[src/rtl/instruction_fetch_unit.sv]
// MIPS fetch stage: PC register, IF/ID pipeline register, redirect/stall handling and RUN/HALTED FSM.
// Optional FETCH_ALIGN_CHECK_EN adds fetchMisaligned and refuses misaligned redirect targets.
module instruction_fetch_unit #(
    parameter logic [31:0] RESET_PC = 32'h0000_0000,
    parameter logic [31:0] PC_LIMIT = 32'd512,
    parameter logic [31:0] NOP_WORD = 32'h0000_0000
) (
    input  logic        clock,
    input  logic        reset,
    input  logic        stall,
    input  logic        redirect,
    input  logic [31:0] redirectTarget,
    output logic [31:0] instructionAddress,
    input  logic [31:0] instructionIn,
    output logic [31:0] ifIdInstruction,
    output logic [31:0] ifIdPcPlus4,
    output logic        ifIdValid,
    output logic        fetchHalted
`ifdef FETCH_ALIGN_CHECK_EN
    ,
    output logic        fetchMisaligned
`endif
);

    typedef enum logic {RUN, HALTED} state_e;

    state_e      state_q, state_d;
    logic [31:0] pc_q, pc_d;
    logic [31:0] instr_p1_q, instr_p1_d;
    logic [31:0] pcp4_p1_q, pcp4_p1_d;
    logic        vld_p1_q, vld_p1_d;
    logic [31:0] pc_plus4;

`ifdef FETCH_ALIGN_CHECK_EN
    logic        misaligned_q, misaligned_d;

    if (RESET_PC[1:0] != 2'b00) begin : g_reset_pc_misaligned
        $error("instruction_fetch_unit: RESET_PC must be word aligned");
    end
`endif

    assign pc_plus4 = pc_q + 32'd4;

    always_comb begin
        state_d    = state_q;
        pc_d       = pc_q;
        instr_p1_d = instr_p1_q;
        pcp4_p1_d  = pcp4_p1_q;
        vld_p1_d   = vld_p1_q;
`ifdef FETCH_ALIGN_CHECK_EN
        misaligned_d = misaligned_q;
`endif
        if (redirect) begin
            // Any redirect flushes IF/ID; the fetched word belongs to the wrong path.
            instr_p1_d = NOP_WORD;
            vld_p1_d   = 1'b0;
`ifdef FETCH_ALIGN_CHECK_EN
            if (redirectTarget[1:0] != 2'b00) begin
                state_d      = HALTED;
                misaligned_d = 1'b1;
            end else begin
                pc_d    = redirectTarget;
                state_d = (redirectTarget < PC_LIMIT) ? RUN : HALTED;
            end
`else
            pc_d    = redirectTarget;
            state_d = (redirectTarget < PC_LIMIT) ? RUN : HALTED;
`endif
        end else begin
            unique case (state_q)
                RUN: begin
                    if (!stall) begin
                        instr_p1_d = instructionIn;
                        pcp4_p1_d  = pc_plus4;
                        vld_p1_d   = 1'b1;
                        pc_d       = pc_plus4;
                        // The last in-range word is still delivered before halting.
                        if (pc_plus4 >= PC_LIMIT) begin
                            state_d = HALTED;
                        end
                    end
                end
                HALTED: begin
                    instr_p1_d = NOP_WORD;
                    vld_p1_d   = 1'b0;
                end
                default: state_d = RUN;
            endcase
        end
    end

    // Stage boundary: PC (p0) -> IF/ID register (p1)
    always_ff @(posedge clock) begin
        if (reset) begin
            state_q    <= RUN;
            pc_q       <= RESET_PC;
            instr_p1_q <= NOP_WORD;
            pcp4_p1_q  <= 32'd0;
            vld_p1_q   <= 1'b0;
`ifdef FETCH_ALIGN_CHECK_EN
            misaligned_q <= 1'b0;
`endif
        end else begin
            state_q    <= state_d;
            pc_q       <= pc_d;
            instr_p1_q <= instr_p1_d;
            pcp4_p1_q  <= pcp4_p1_d;
            vld_p1_q   <= vld_p1_d;
`ifdef FETCH_ALIGN_CHECK_EN
            misaligned_q <= misaligned_d;
`endif
        end
    end

    assign instructionAddress = pc_q;
    assign ifIdInstruction    = instr_p1_q;
    assign ifIdPcPlus4        = pcp4_p1_q;
    assign ifIdValid          = vld_p1_q;
    assign fetchHalted        = (state_q == HALTED);
`ifdef FETCH_ALIGN_CHECK_EN
    assign fetchMisaligned    = misaligned_q;
`endif

endmodule

[config.mk]
export PLATFORM = asap7
export DESIGN_NAME = instruction_fetch_unit
export DESIGN_NICKNAME = d
export VERILOG_FILES = /design/src/rtl/instruction_fetch_unit.sv
export SDC_FILE = /design/constraint.sdc
export NUM_CORES = 1
export LEC_CHECK = 0
export BUFFER_PORTS_ARGS = -buffer_cell BUFx4_ASAP7_75t_R
export CAP_MARGIN = 20
export CORE_MARGIN = 3
export CORE_UTILIZATION = 47
export CORNER = WC
export CTS_CLUSTER_SIZE = 28
export DETAILED_ROUTE_END_ITERATION = 10
export PLACE_DENSITY = 0.73
export SLEW_MARGIN = 20
export SYNTH_ARGS = -nofsm -noshare
export SYNTH_HDL_FRONTEND = slang
export SYNTH_SLANG_ARGS = --single-unit
[constraint.sdc]
# times in ps, capacitances in fF
create_clock -name clock -period 800 [get_ports clock]
set_input_delay 160 -clock clock [delete_from_list [all_inputs] [get_ports clock]]
set_output_delay 160 -clock clock [all_outputs]
set_load 10 [all_outputs]
# == After elaboration in Yosys (flattened, before gate mapping) ==
# Index checks and enable logic that the tools add are counted.
# Widths: inputs -> output; s select.
# classes
n_reduce_logical,3
muxes,12
order_cmp,2
n_addsub,1
bitwise_logic,3
n_eq_ne,3
# ops
cell,n
$mux 32,4
$pmux 32 s2,1
$add 32x3->32 const B,1
$ge 32x10->1 const B,1
$lt 32x10->1 const B,1
$mux 1,6
$ne 2x2->1 const B,2
$not 1->1,3
$reduce_and 3->1,1
$ne 2x1->1 const B,1
$pmux 1 s2,1
$reduce_and 2->1,1
$reduce_or 2->1,1
# totals
word_cells,29
in_bits,68
out_inout_bits,98
regBits,98

# == Longest topological paths before layout ==
# Gate-level depths: netlist of the first run.
# logic_depth
depth_word,6
mapped_depth,11

# == Least setup slack after synthesis of the first run ==
# OpenSTA, ideal clock, no wires.
# synth_timing
kind,flip-flop to flip-flop
from,register pc_q[5] (netlist: instructionAddress[5])
to,register pc_q[22] (netlist: instructionAddress[22])
t_arrival_ps,579.5
path_slack_ps,212.0
required_time_ps,791.5
path_buffers,2
setup_time_ps,8.5
stages_incl_launch_ff,10
period_less_slack_ps,588.0
cell_sequence,DFFHQNx1 -> OR5x1 -> OR4x1 -> BUFx2 -> OR4x1 -> XNOR2x2 -> NOR2x1 -> OR3x1 -> OA211x2 -> BUFx2
# synth_via
elab_chain_cells,4
# synth_lines
element,line_no,source
start: declaration,28,"logic [31:0] pc_q, pc_d;"
start signal: assignment,105,pc_q <= pc_d;
$add 32x3->32,42,assign pc_plus4 = pc_q + 32'd4;
$mux 32,72,if (!stall) begin
$mux 32,70,unique case (state_q)
$mux 32,53,if (redirect) begin
# Every way passes these cells. The select of a mux whose other input is x is not followed.
# A chain may end at the register's enable or synchronous reset.

# == Worst setup path after layout of the first run ==
# Same ends and word-level chain as after synthesis.

==> flow_summary.ini, run 1 <==
[die]
die_h_um = 18.9
core.rowCount = 46
die_w_um = 18.9
core_um2 = 160
ios = 166
die-area_um2 = 358
initial_core_util_pct = 49.2

[grt]
grt_pass1_vias = 5516
track_usage_pct = 7.06
grt_pass1_wl_um = 3180
grt_max_degree = 58
grt_overflow = 0

[timing]
setup-violations-final = 0
worstMarginPinSlew_ps = 230
hold_viol_final = 0
final_max_slew_viol_count = 0
skew_ps = 7.00
rsz0062_at_grt = false
slew-limit-headroom_pct = 28.2
max_freq_ghz = 1.54
layout_min_cycle_time_ps = 648
fin_setup_tns_ps = 0
period_share_pct = 81.0

[critical_path]
timing.rr.start = instructionAddress[5]
cp.arrival_ps = 743
r2r_cells = 7
critical_path.top_delay_family = simple AND/OR/NAND/NOR gates
max_stage_delay_ps = 142
r2r-end = instructionAddress[22]
start_kind = flip-flop
path_class = reg -> reg
crit_slowest_cell = OR5x1
crit_required_ps = 895
reg2reg_slack_ps = 152
cp_num_buf_inv = 0
path_cells = OR5x1 > OR4x1 > OR4x1 > XNOR2x2 > NOR2x1 > OR3x1 > OA211x2
path_common_cell = OR4x1
cp_max_fo = 14
endpoint_kind = flip-flop

[job]
drv_cap = 0

[synthesis]
synth_comb_area_leader = compound AO/OA/AOI/OAI gates
ys_ff_latch = 98
synth_simple_gate_area_share_pct = 20.6
ys_seq_area_share_pct = 36.4
synthCells = 657
synthDistinctLibCells = 29
synth_xor_area_share_pct = 3.70
synthesis.nets = 725
synth-compound-area-share_pct = 23.9
synth_fa_ha_area_share_pct = 0
yosysWarnings = 1
avgSynthCellArea_um2 = 0.119
syn_area_um2 = 78.5

[drt]
vias = 5970
wl_um = 2150
drt-initial-drc-count = 153
drc_errors = 0
antenna_left = 0
post_drt_wl_per_cell_um = 2.56
via_per_inst = 7.10
first_pass_iters = 4

[cells_and_area]
finalNetCount = 812
drive_above_1_share_pct = 45.5
final_cells = 841
diodes = 0
final_cell_mix = 174 x BUFx4, 104 x INVx1, 98 x DFFHQNx1
layout_commonest_cell = BUFx4
area_growth_pct = 19.7
design_area_um2 = 93.9
fillers = 894

[placed_design]
placedCellCount = 823
hpwl_um = 1720
io_buffers = 165
dpl_cell_area_um2 = 91.1
place.gp.congestion = 0.597

[clock_tree]
htreeDepth = 3
clock-sinks = 98
cts_setup_buffers = 0
clock_tree.root_cell = BUFx4
path_clk_slew_ps = 44
postCtsHoldBufs = 0
cts_buffers = 9
cts_resized = 0
cts_buffer_depth = 2
insertion_delay_ps = 98
cts_tree = done

[worst_hold_path]
worstHoldStart = ifIdPcPlus4[28]
min_to = ifIdPcPlus4[28]
hold_path.class = reg -> reg
hold_depth = 2

[pwr]
p_per_area_nw_per_um2 = 3150
power.leakage_nw = 1300
finalPower_mw = 0.296
ir_drop_mv = 1.28

[outcome]
status = finished clean
## worst max-delay path by stage
stage,start,end,depth (start not counted)
final,instructionAddress[5],instructionAddress[22],7
after global routing,instructionAddress[5],instructionAddress[22],7
after CTS,instructionAddress[5],instructionAddress[22],7
after detailed placement,instructionAddress[5],instructionAddress[22],7
after global placement,instructionAddress[5],instructionAddress[22],7
after floorplan,instructionAddress[5],instructionAddress[22],9
## synthesized netlist by cell type
master    number  share of area [%]
NOR3x1         2               0.41
DFFHQNx1      98                 36
BUFx6f         3               0.56
OAI22x1        1               0.19
OA21x2         2               0.26
OA22x2         2               0.37
AOI21x1        3               0.45
NAND2x1       35                3.9
OR3x1         25                2.8
OAI21x1       14                2.1
AO221x1        1               0.19
OR2x2         10                1.1
NOR2x1         7               0.78
XNOR2x1        1               0.22
AND2x2        64                7.1
BUFx4f         1               0.15
XNOR2x2       17                3.5
AOI211x1      10                2.2
INVx1        106                5.9
AO21x1        40                4.5
BUFx2         89                8.3
OR5x1          7                1.0
AND3x1         4               0.45
OA211x2       55                8.2
AO22x1        33                5.5
AND5x1         1               0.15
AND4x1         3               0.39
BUFx3          4               0.45
OR4x1         19                2.5
## power by group
part | switching [mW] | internal, mW | leakage (nW) | total (mW)
sequential | 0.00634 | 0.121 | 264 | 0.128
combinational | 0.0468 | 0.0345 | 991 | 0.0824
clock | 0.0397 | 0.0460 | 48.0 | 0.0858
## worst register-to-register path: stages (launching register included)
cell,delay [ps]
DFFHQNx1,116
OR5x1,142
OR4x1,111
OR4x1,92
XNOR2x2,62
NOR2x1,18
OR3x1,48
OA211x2,56
## cell families (layout without fill, tap and decap cells)
group,Yosys count,in the layout
compound gates,161,161
buf+inv,203,295
simple gates,177,177
xor+xnor,18,18
flops,98,98
## routing by layer
metal / up-vias / routed length (µm) / global-route usage [%]
M3: 434 / 899 / 12.4
M6: 2 / 0 / 0
M5: 2 / 225 / 4.63
M1: 2307 / - / -
M7: - / 0 / 0
M4: 144 / 285 / 3.95
M2: 3081 / 744 / 14.1
## registers in the layout, summed over array words and instances (netlist names)
name / count
ifIdInstruction: 32
ifIdPcPlus4: 32
instructionAddress: 32
fetchHalted: 1
ifIdValid: 1
## through the flow
| step | util (%) | setup WS (ps) | hold WS [ps] |
|---|---|---|---|
| 2_1_floorplan | - | 212 | 98.0 |
| 3_3_place_gp | 57.1 | 173 | 101 |
| 3_5_place_dp | 57.1 | 165 | 101 |
| 4_1_cts | 58.6 | 157 | 100 |
| 5_1_grt | 58.8 | 138 | 98.2 |
| 6_report | 58.8 | 152 | 101 |
## layout make-up
class,count,area [µm²],share of cell area [%]
clock buffers,14,2.27,2.42
clock inverters,2,0.219,0.233
inverters,106,4.67,4.97
multi-input cells,356,37.8,40.3
flip-flops and latches,98,28.6,30.4
well taps,92,2.68,2.86
repair buffers,173,17.6,18.8
No activity file was read; power rests on OpenSTA's default activity.
==> run 2, diff against run 1 <==
==> constraint.sdc (replaced) <==
# times in ps, capacitances in fF
create_clock -name clock -period 605 [get_ports clock]
set_input_delay 121 -clock clock [delete_from_list [all_inputs] [get_ports clock]]
set_output_delay 121 -clock clock [all_outputs]
set_load 10 [all_outputs]
==> flow_summary.ini, run 2 (synthesized netlist as in run 1, its figures left out) <==
[grt]
grt_pass1_wl_um = 3300
grt_max_degree = 45
grt_overflow = 0
grt_pass1_vias = 5653
track_usage_pct = 7.34

[drt]
antenna_left = 0
vias = 6113
drt-initial-drc-count = 131
via_per_inst = 7.12
drc_errors = 0
first_pass_iters = 4
post_drt_wl_per_cell_um = 2.60
wl_um = 2230

[die]
core.rowCount = 46
die_w_um = 18.9
die_h_um = 18.9
core_um2 = 160
die-area_um2 = 358
initial_core_util_pct = 49.2
ios = 166

[placed_design]
dp_slack_ps = 53.6
place.gp.congestion = 0.599
placedCellCount = 843
hpwl_um = 1810
io_buffers = 165

[critical_path]
crit_required_ps = 700
start_kind = flip-flop
cp.arrival_ps = 660
path_class = reg -> reg
cp_max_fo = 5
endpoint_kind = flip-flop

[cells_and_area]
final_cells = 858
final_cell_mix = 174 x BUFx4, 104 x INVx1, 98 x DFFHQNx1
finalNetCount = 830
drive_above_1_share_pct = 46.7
diodes = 0
layout_commonest_cell = BUFx4
area_growth_pct = 19.8
fillers = 895

[timing]
slew-limit-headroom_pct = 37.7
hold_viol_final = 0
worstMarginPinSlew_ps = 199
setup-violations-final = 0
skew_ps = 6.99
final_max_slew_viol_count = 0
setup_ws_ps = 39.9
max_freq_ghz = 1.77
fin_setup_tns_ps = 0
rsz0062_at_grt = false
layout_min_cycle_time_ps = 565
period_share_pct = 93.4

[worst_hold_path]
hold_path.class = in -> reg

[job]
drv_cap = 0

[pwr]
ir_drop_mv = 1.23
power.leakage_nw = 1290
p_per_area_nw_per_um2 = 3790

[clock_tree]
clock-sinks = 98
cts_resized = 0
cts_tree = done
cts_buffer_depth = 2
insertion_delay_ps = 97
htreeDepth = 3
cts_setup_buffers = 0
clock_tree.root_cell = BUFx4
postCtsHoldBufs = 0
path_clk_slew_ps = 44
cts_buffers = 9

[outcome]
status = finished clean
==> run 2: power by group <==
group	internal, mW	total, mW	switching, mW
Clock	0.0273	0.0771	0.0498
Sequential	0.161	0.168	0.00675
Combinational	0.0466	0.112	0.0644
Total	0.234	0.357	0.121
==> run 2: final cells by class <==
| type | count | area, µm² | share of cell area (%) |
|---|---|---|---|
| clock buffers | 11 | 1.11 | 1.18 |
| clock inverters | 4 | 0.335 | 0.357 |
| inverters | 106 | 4.67 | 4.96 |
| multi-input cells | 356 | 37.8 | 40.3 |
| flip-flops and latches | 98 | 28.6 | 30.4 |
| well taps | 92 | 2.68 | 2.85 |
| repair buffers | 191 | 18.8 | 20.0 |
==> run 2: final timing paths <==
check / depth (start not counted) / endpoint / start / slack (ps)
hold reg to reg: 2 / ifIdPcPlus4[28] / ifIdPcPlus4[28] / 101
setup / recovery: 8 / fetchHalted / instructionAddress[3] / 40
setup reg to reg: 8 / fetchHalted / instructionAddress[3] / 40
hold / removal: 2 / instructionAddress[15] / reset / 63
==> run 2: stage by stage <==
step	hold slack [ps]	instance area (µm²)	total power [mW]	utilization, %
finish	63.4	94.0	0.357	58.9
global route	60.2	94.0	0.367	58.9
CTS	61.4	94.0	0.358	58.9
detailed placement	102	92.6	0.286	58.0
global placement	102	92.6	0.286	58.0
floorplan	98.0	78.5	0.259	-
==> run 2: per-layer routing <==
metal / global-route usage (%) / wire length (µm)
M7: 0 / 0
M6: 0 / 3
M5: 4.44 / 197
M4: 3.96 / 305
M3: 13.1 / 974
M2: 14.7 / 749
==> run 2: worst max-delay path, stage by stage, from the launching register on <==
cell	delay (ps)
DFFHQNx1	106
OR5x1	93
OR4x1	76
BUFx2	47
OR3x1	65
XNOR2x2	59
AND4x1	48
AND4x1	52
OAI21x1	16
==> run 3, diff against run 2 <==
--- a/config.mk
+++ b/config.mk
@@ -7,12 +7,15 @@
 export LEC_CHECK = 0
 export BUFFER_PORTS_ARGS = -buffer_cell BUFx4_ASAP7_75t_R
 export CAP_MARGIN = 20
+export CELL_PAD_IN_SITES_DETAIL_PLACEMENT = 1
+export CELL_PAD_IN_SITES_GLOBAL_PLACEMENT = 2
 export CORE_MARGIN = 3
-export CORE_UTILIZATION = 47
+export CORE_UTILIZATION = 33
 export CORNER = WC
+export CTS_CLUSTER_DIAMETER = 25
 export CTS_CLUSTER_SIZE = 28
 export DETAILED_ROUTE_END_ITERATION = 10
-export PLACE_DENSITY = 0.73
+export PLACE_DENSITY_LB_ADDON = 0.1
 export SLEW_MARGIN = 20
 export SYNTH_ARGS = -nofsm -noshare
 export SYNTH_HDL_FRONTEND = slang
==> flow_summary.ini, run 3 (synthesized netlist as in run 1, its figures left out) <==
[placed_design]
place.gp.congestion = 0.564
hpwl_um = 2010
placedCellCount = 865
io_buffers = 165
dp_slack_ps = 55.2

[timing]
setup-violations-final = 0
fin_setup_tns_ps = 0
hold_viol_final = 0
layout_min_cycle_time_ps = 560
worstMarginPinSlew_ps = 166
period_share_pct = 92.5
slew-limit-headroom_pct = 48.1
setup_ws_ps = 45.5
skew_ps = 8.80
max_freq_ghz = 1.79
final_max_slew_viol_count = 0
rsz0062_at_grt = false

[cells_and_area]
finalNetCount = 832
area_growth_pct = 22.2
diodes = 0
fin_util_pct = 41.2
ff_latch_area_um2 = 28.6
fillers = 1481
multi_input_area_um2 = 37.8
layout_commonest_cell = BUFx4
final_cells = 881
final_cell_mix = 174 x BUFx4, 104 x INVx1, 98 x DFFHQNx1
drive_above_1_share_pct = 46.9

[clock_tree]
cts_tree = done
path_clk_slew_ps = 52
insertion_delay_ps = 101
clock_tree.root_cell = BUFx4
cts_setup_buffers = 0
postCtsHoldBufs = 0
htreeDepth = 3
cts_buffer_depth = 2
cts_buffers = 9
cts_resized = 0
clock-sinks = 98

[drt]
drc_errors = 0
post_drt_wl_per_cell_um = 2.79
wl_m2_um = 969
via_per_inst = 6.72
route.m4.wl_um = 354
antenna_left = 0
top_layer = M5
drt-initial-drc-count = 154
first_pass_iters = 3
wl_um = 2460
vias = 5922
wl_m3_um = 1020

[critical_path]
cp_num_buf_inv = 1
path_class = reg -> reg
crit_required_ps = 701
crit_slowest_cell = OR5x1
path_common_cell = AND4x1
start_kind = flip-flop
cp.arrival_ps = 656
critical_path.top_delay_family = simple AND/OR/NAND/NOR gates
cp_max_fo = 10
max_stage_delay_ps = 100
path_cells = OR5x1 > BUFx2 > OR3x1 > XNOR2x2 > AND4x1 > AND5x1 > AND4x1 > OAI21x1
setup.worst_path.start = instructionAddress[4]
endpoint_kind = flip-flop
timing.rr.start = instructionAddress[4]

[die]
die-area_um2 = 459
core.rowCount = 56
die_h_um = 21.4
initial_core_util_pct = 33.7
die_w_um = 21.4
core_um2 = 233
ios = 166

[pwr]
p_per_area_nw_per_um2 = 4000
power.leakage_nw = 1320
ir_drop_mv = 0.996

[outcome]
status = finished clean

[grt]
grt_max_degree = 38
track_usage_pct = 6.33
grt_pass1_vias = 5559
grt_pass1_wl_um = 3580
grt_overflow = 0

[job]
drv_cap = 0

[worst_hold_path]
worstHoldStart = reset
hold_path.class = in -> reg
## run 3: cell types whose count changed in the layout (fill, tap and decap cells not counted), sizes merged
cell / change
CKINVDC: +2
INV: -1
BUF: +2
## run 3: path summary, 6_finish.rpt
| check | end | slack (ps) | cells after the start |
|---|---|---|---|
| max | fetchHalted | 45 | 8 |
| min | ifIdPcPlus4[28] | 61 | 2 |
| max reg2reg | fetchHalted | 45 | 8 |
| min reg2reg | ifIdPcPlus4[31] | 101 | 2 |
## run 3: area by class of cell
| cell class | count | share of cell area, % |
|---|---|---|
| Multi-Input combinational cell | 356 | 39.5 |
| Sequential cell | 98 | 29.8 |
| Clock inverter | 5 | 0.988 |
| Tap cell | 112 | 3.41 |
| Inverter | 106 | 4.86 |
| Timing Repair Buffer | 193 | 19.9 |
| Clock buffer | 11 | 1.63 |
## run 3: routing by layer
metal | global-route usage (%) | up-vias
M7 | 0 | -
M6 | 0 | 0
M5 | 2.07 | 0
M4 | 4.57 | 88
M3 | 11.2 | 306
M2 | 13.4 | 3182
M1 | - | 2346
## run 3: power breakdown
group / switching (mW) / internal, mW / total (mW)
clock network: 0.0582 / 0.0450 / 0.103
logic: 0.0651 / 0.0470 / 0.113
registers: 0.00649 / 0.160 / 0.167
total: 0.130 / 0.252 / 0.384
## run 3: stage by stage
step / hold slack, ps / instance area [µm²] / power, mW
2_1_floorplan: 98.0 / 78.5 / 0.259
3_3_place_gp: 101 / 93.4 / 0.288
3_5_place_dp: 102 / 93.4 / 0.288
4_1_cts: 57.7 / 95.9 / 0.388
5_1_grt: 54.9 / 95.9 / 0.396
6_report: 60.7 / 95.9 / 0.384
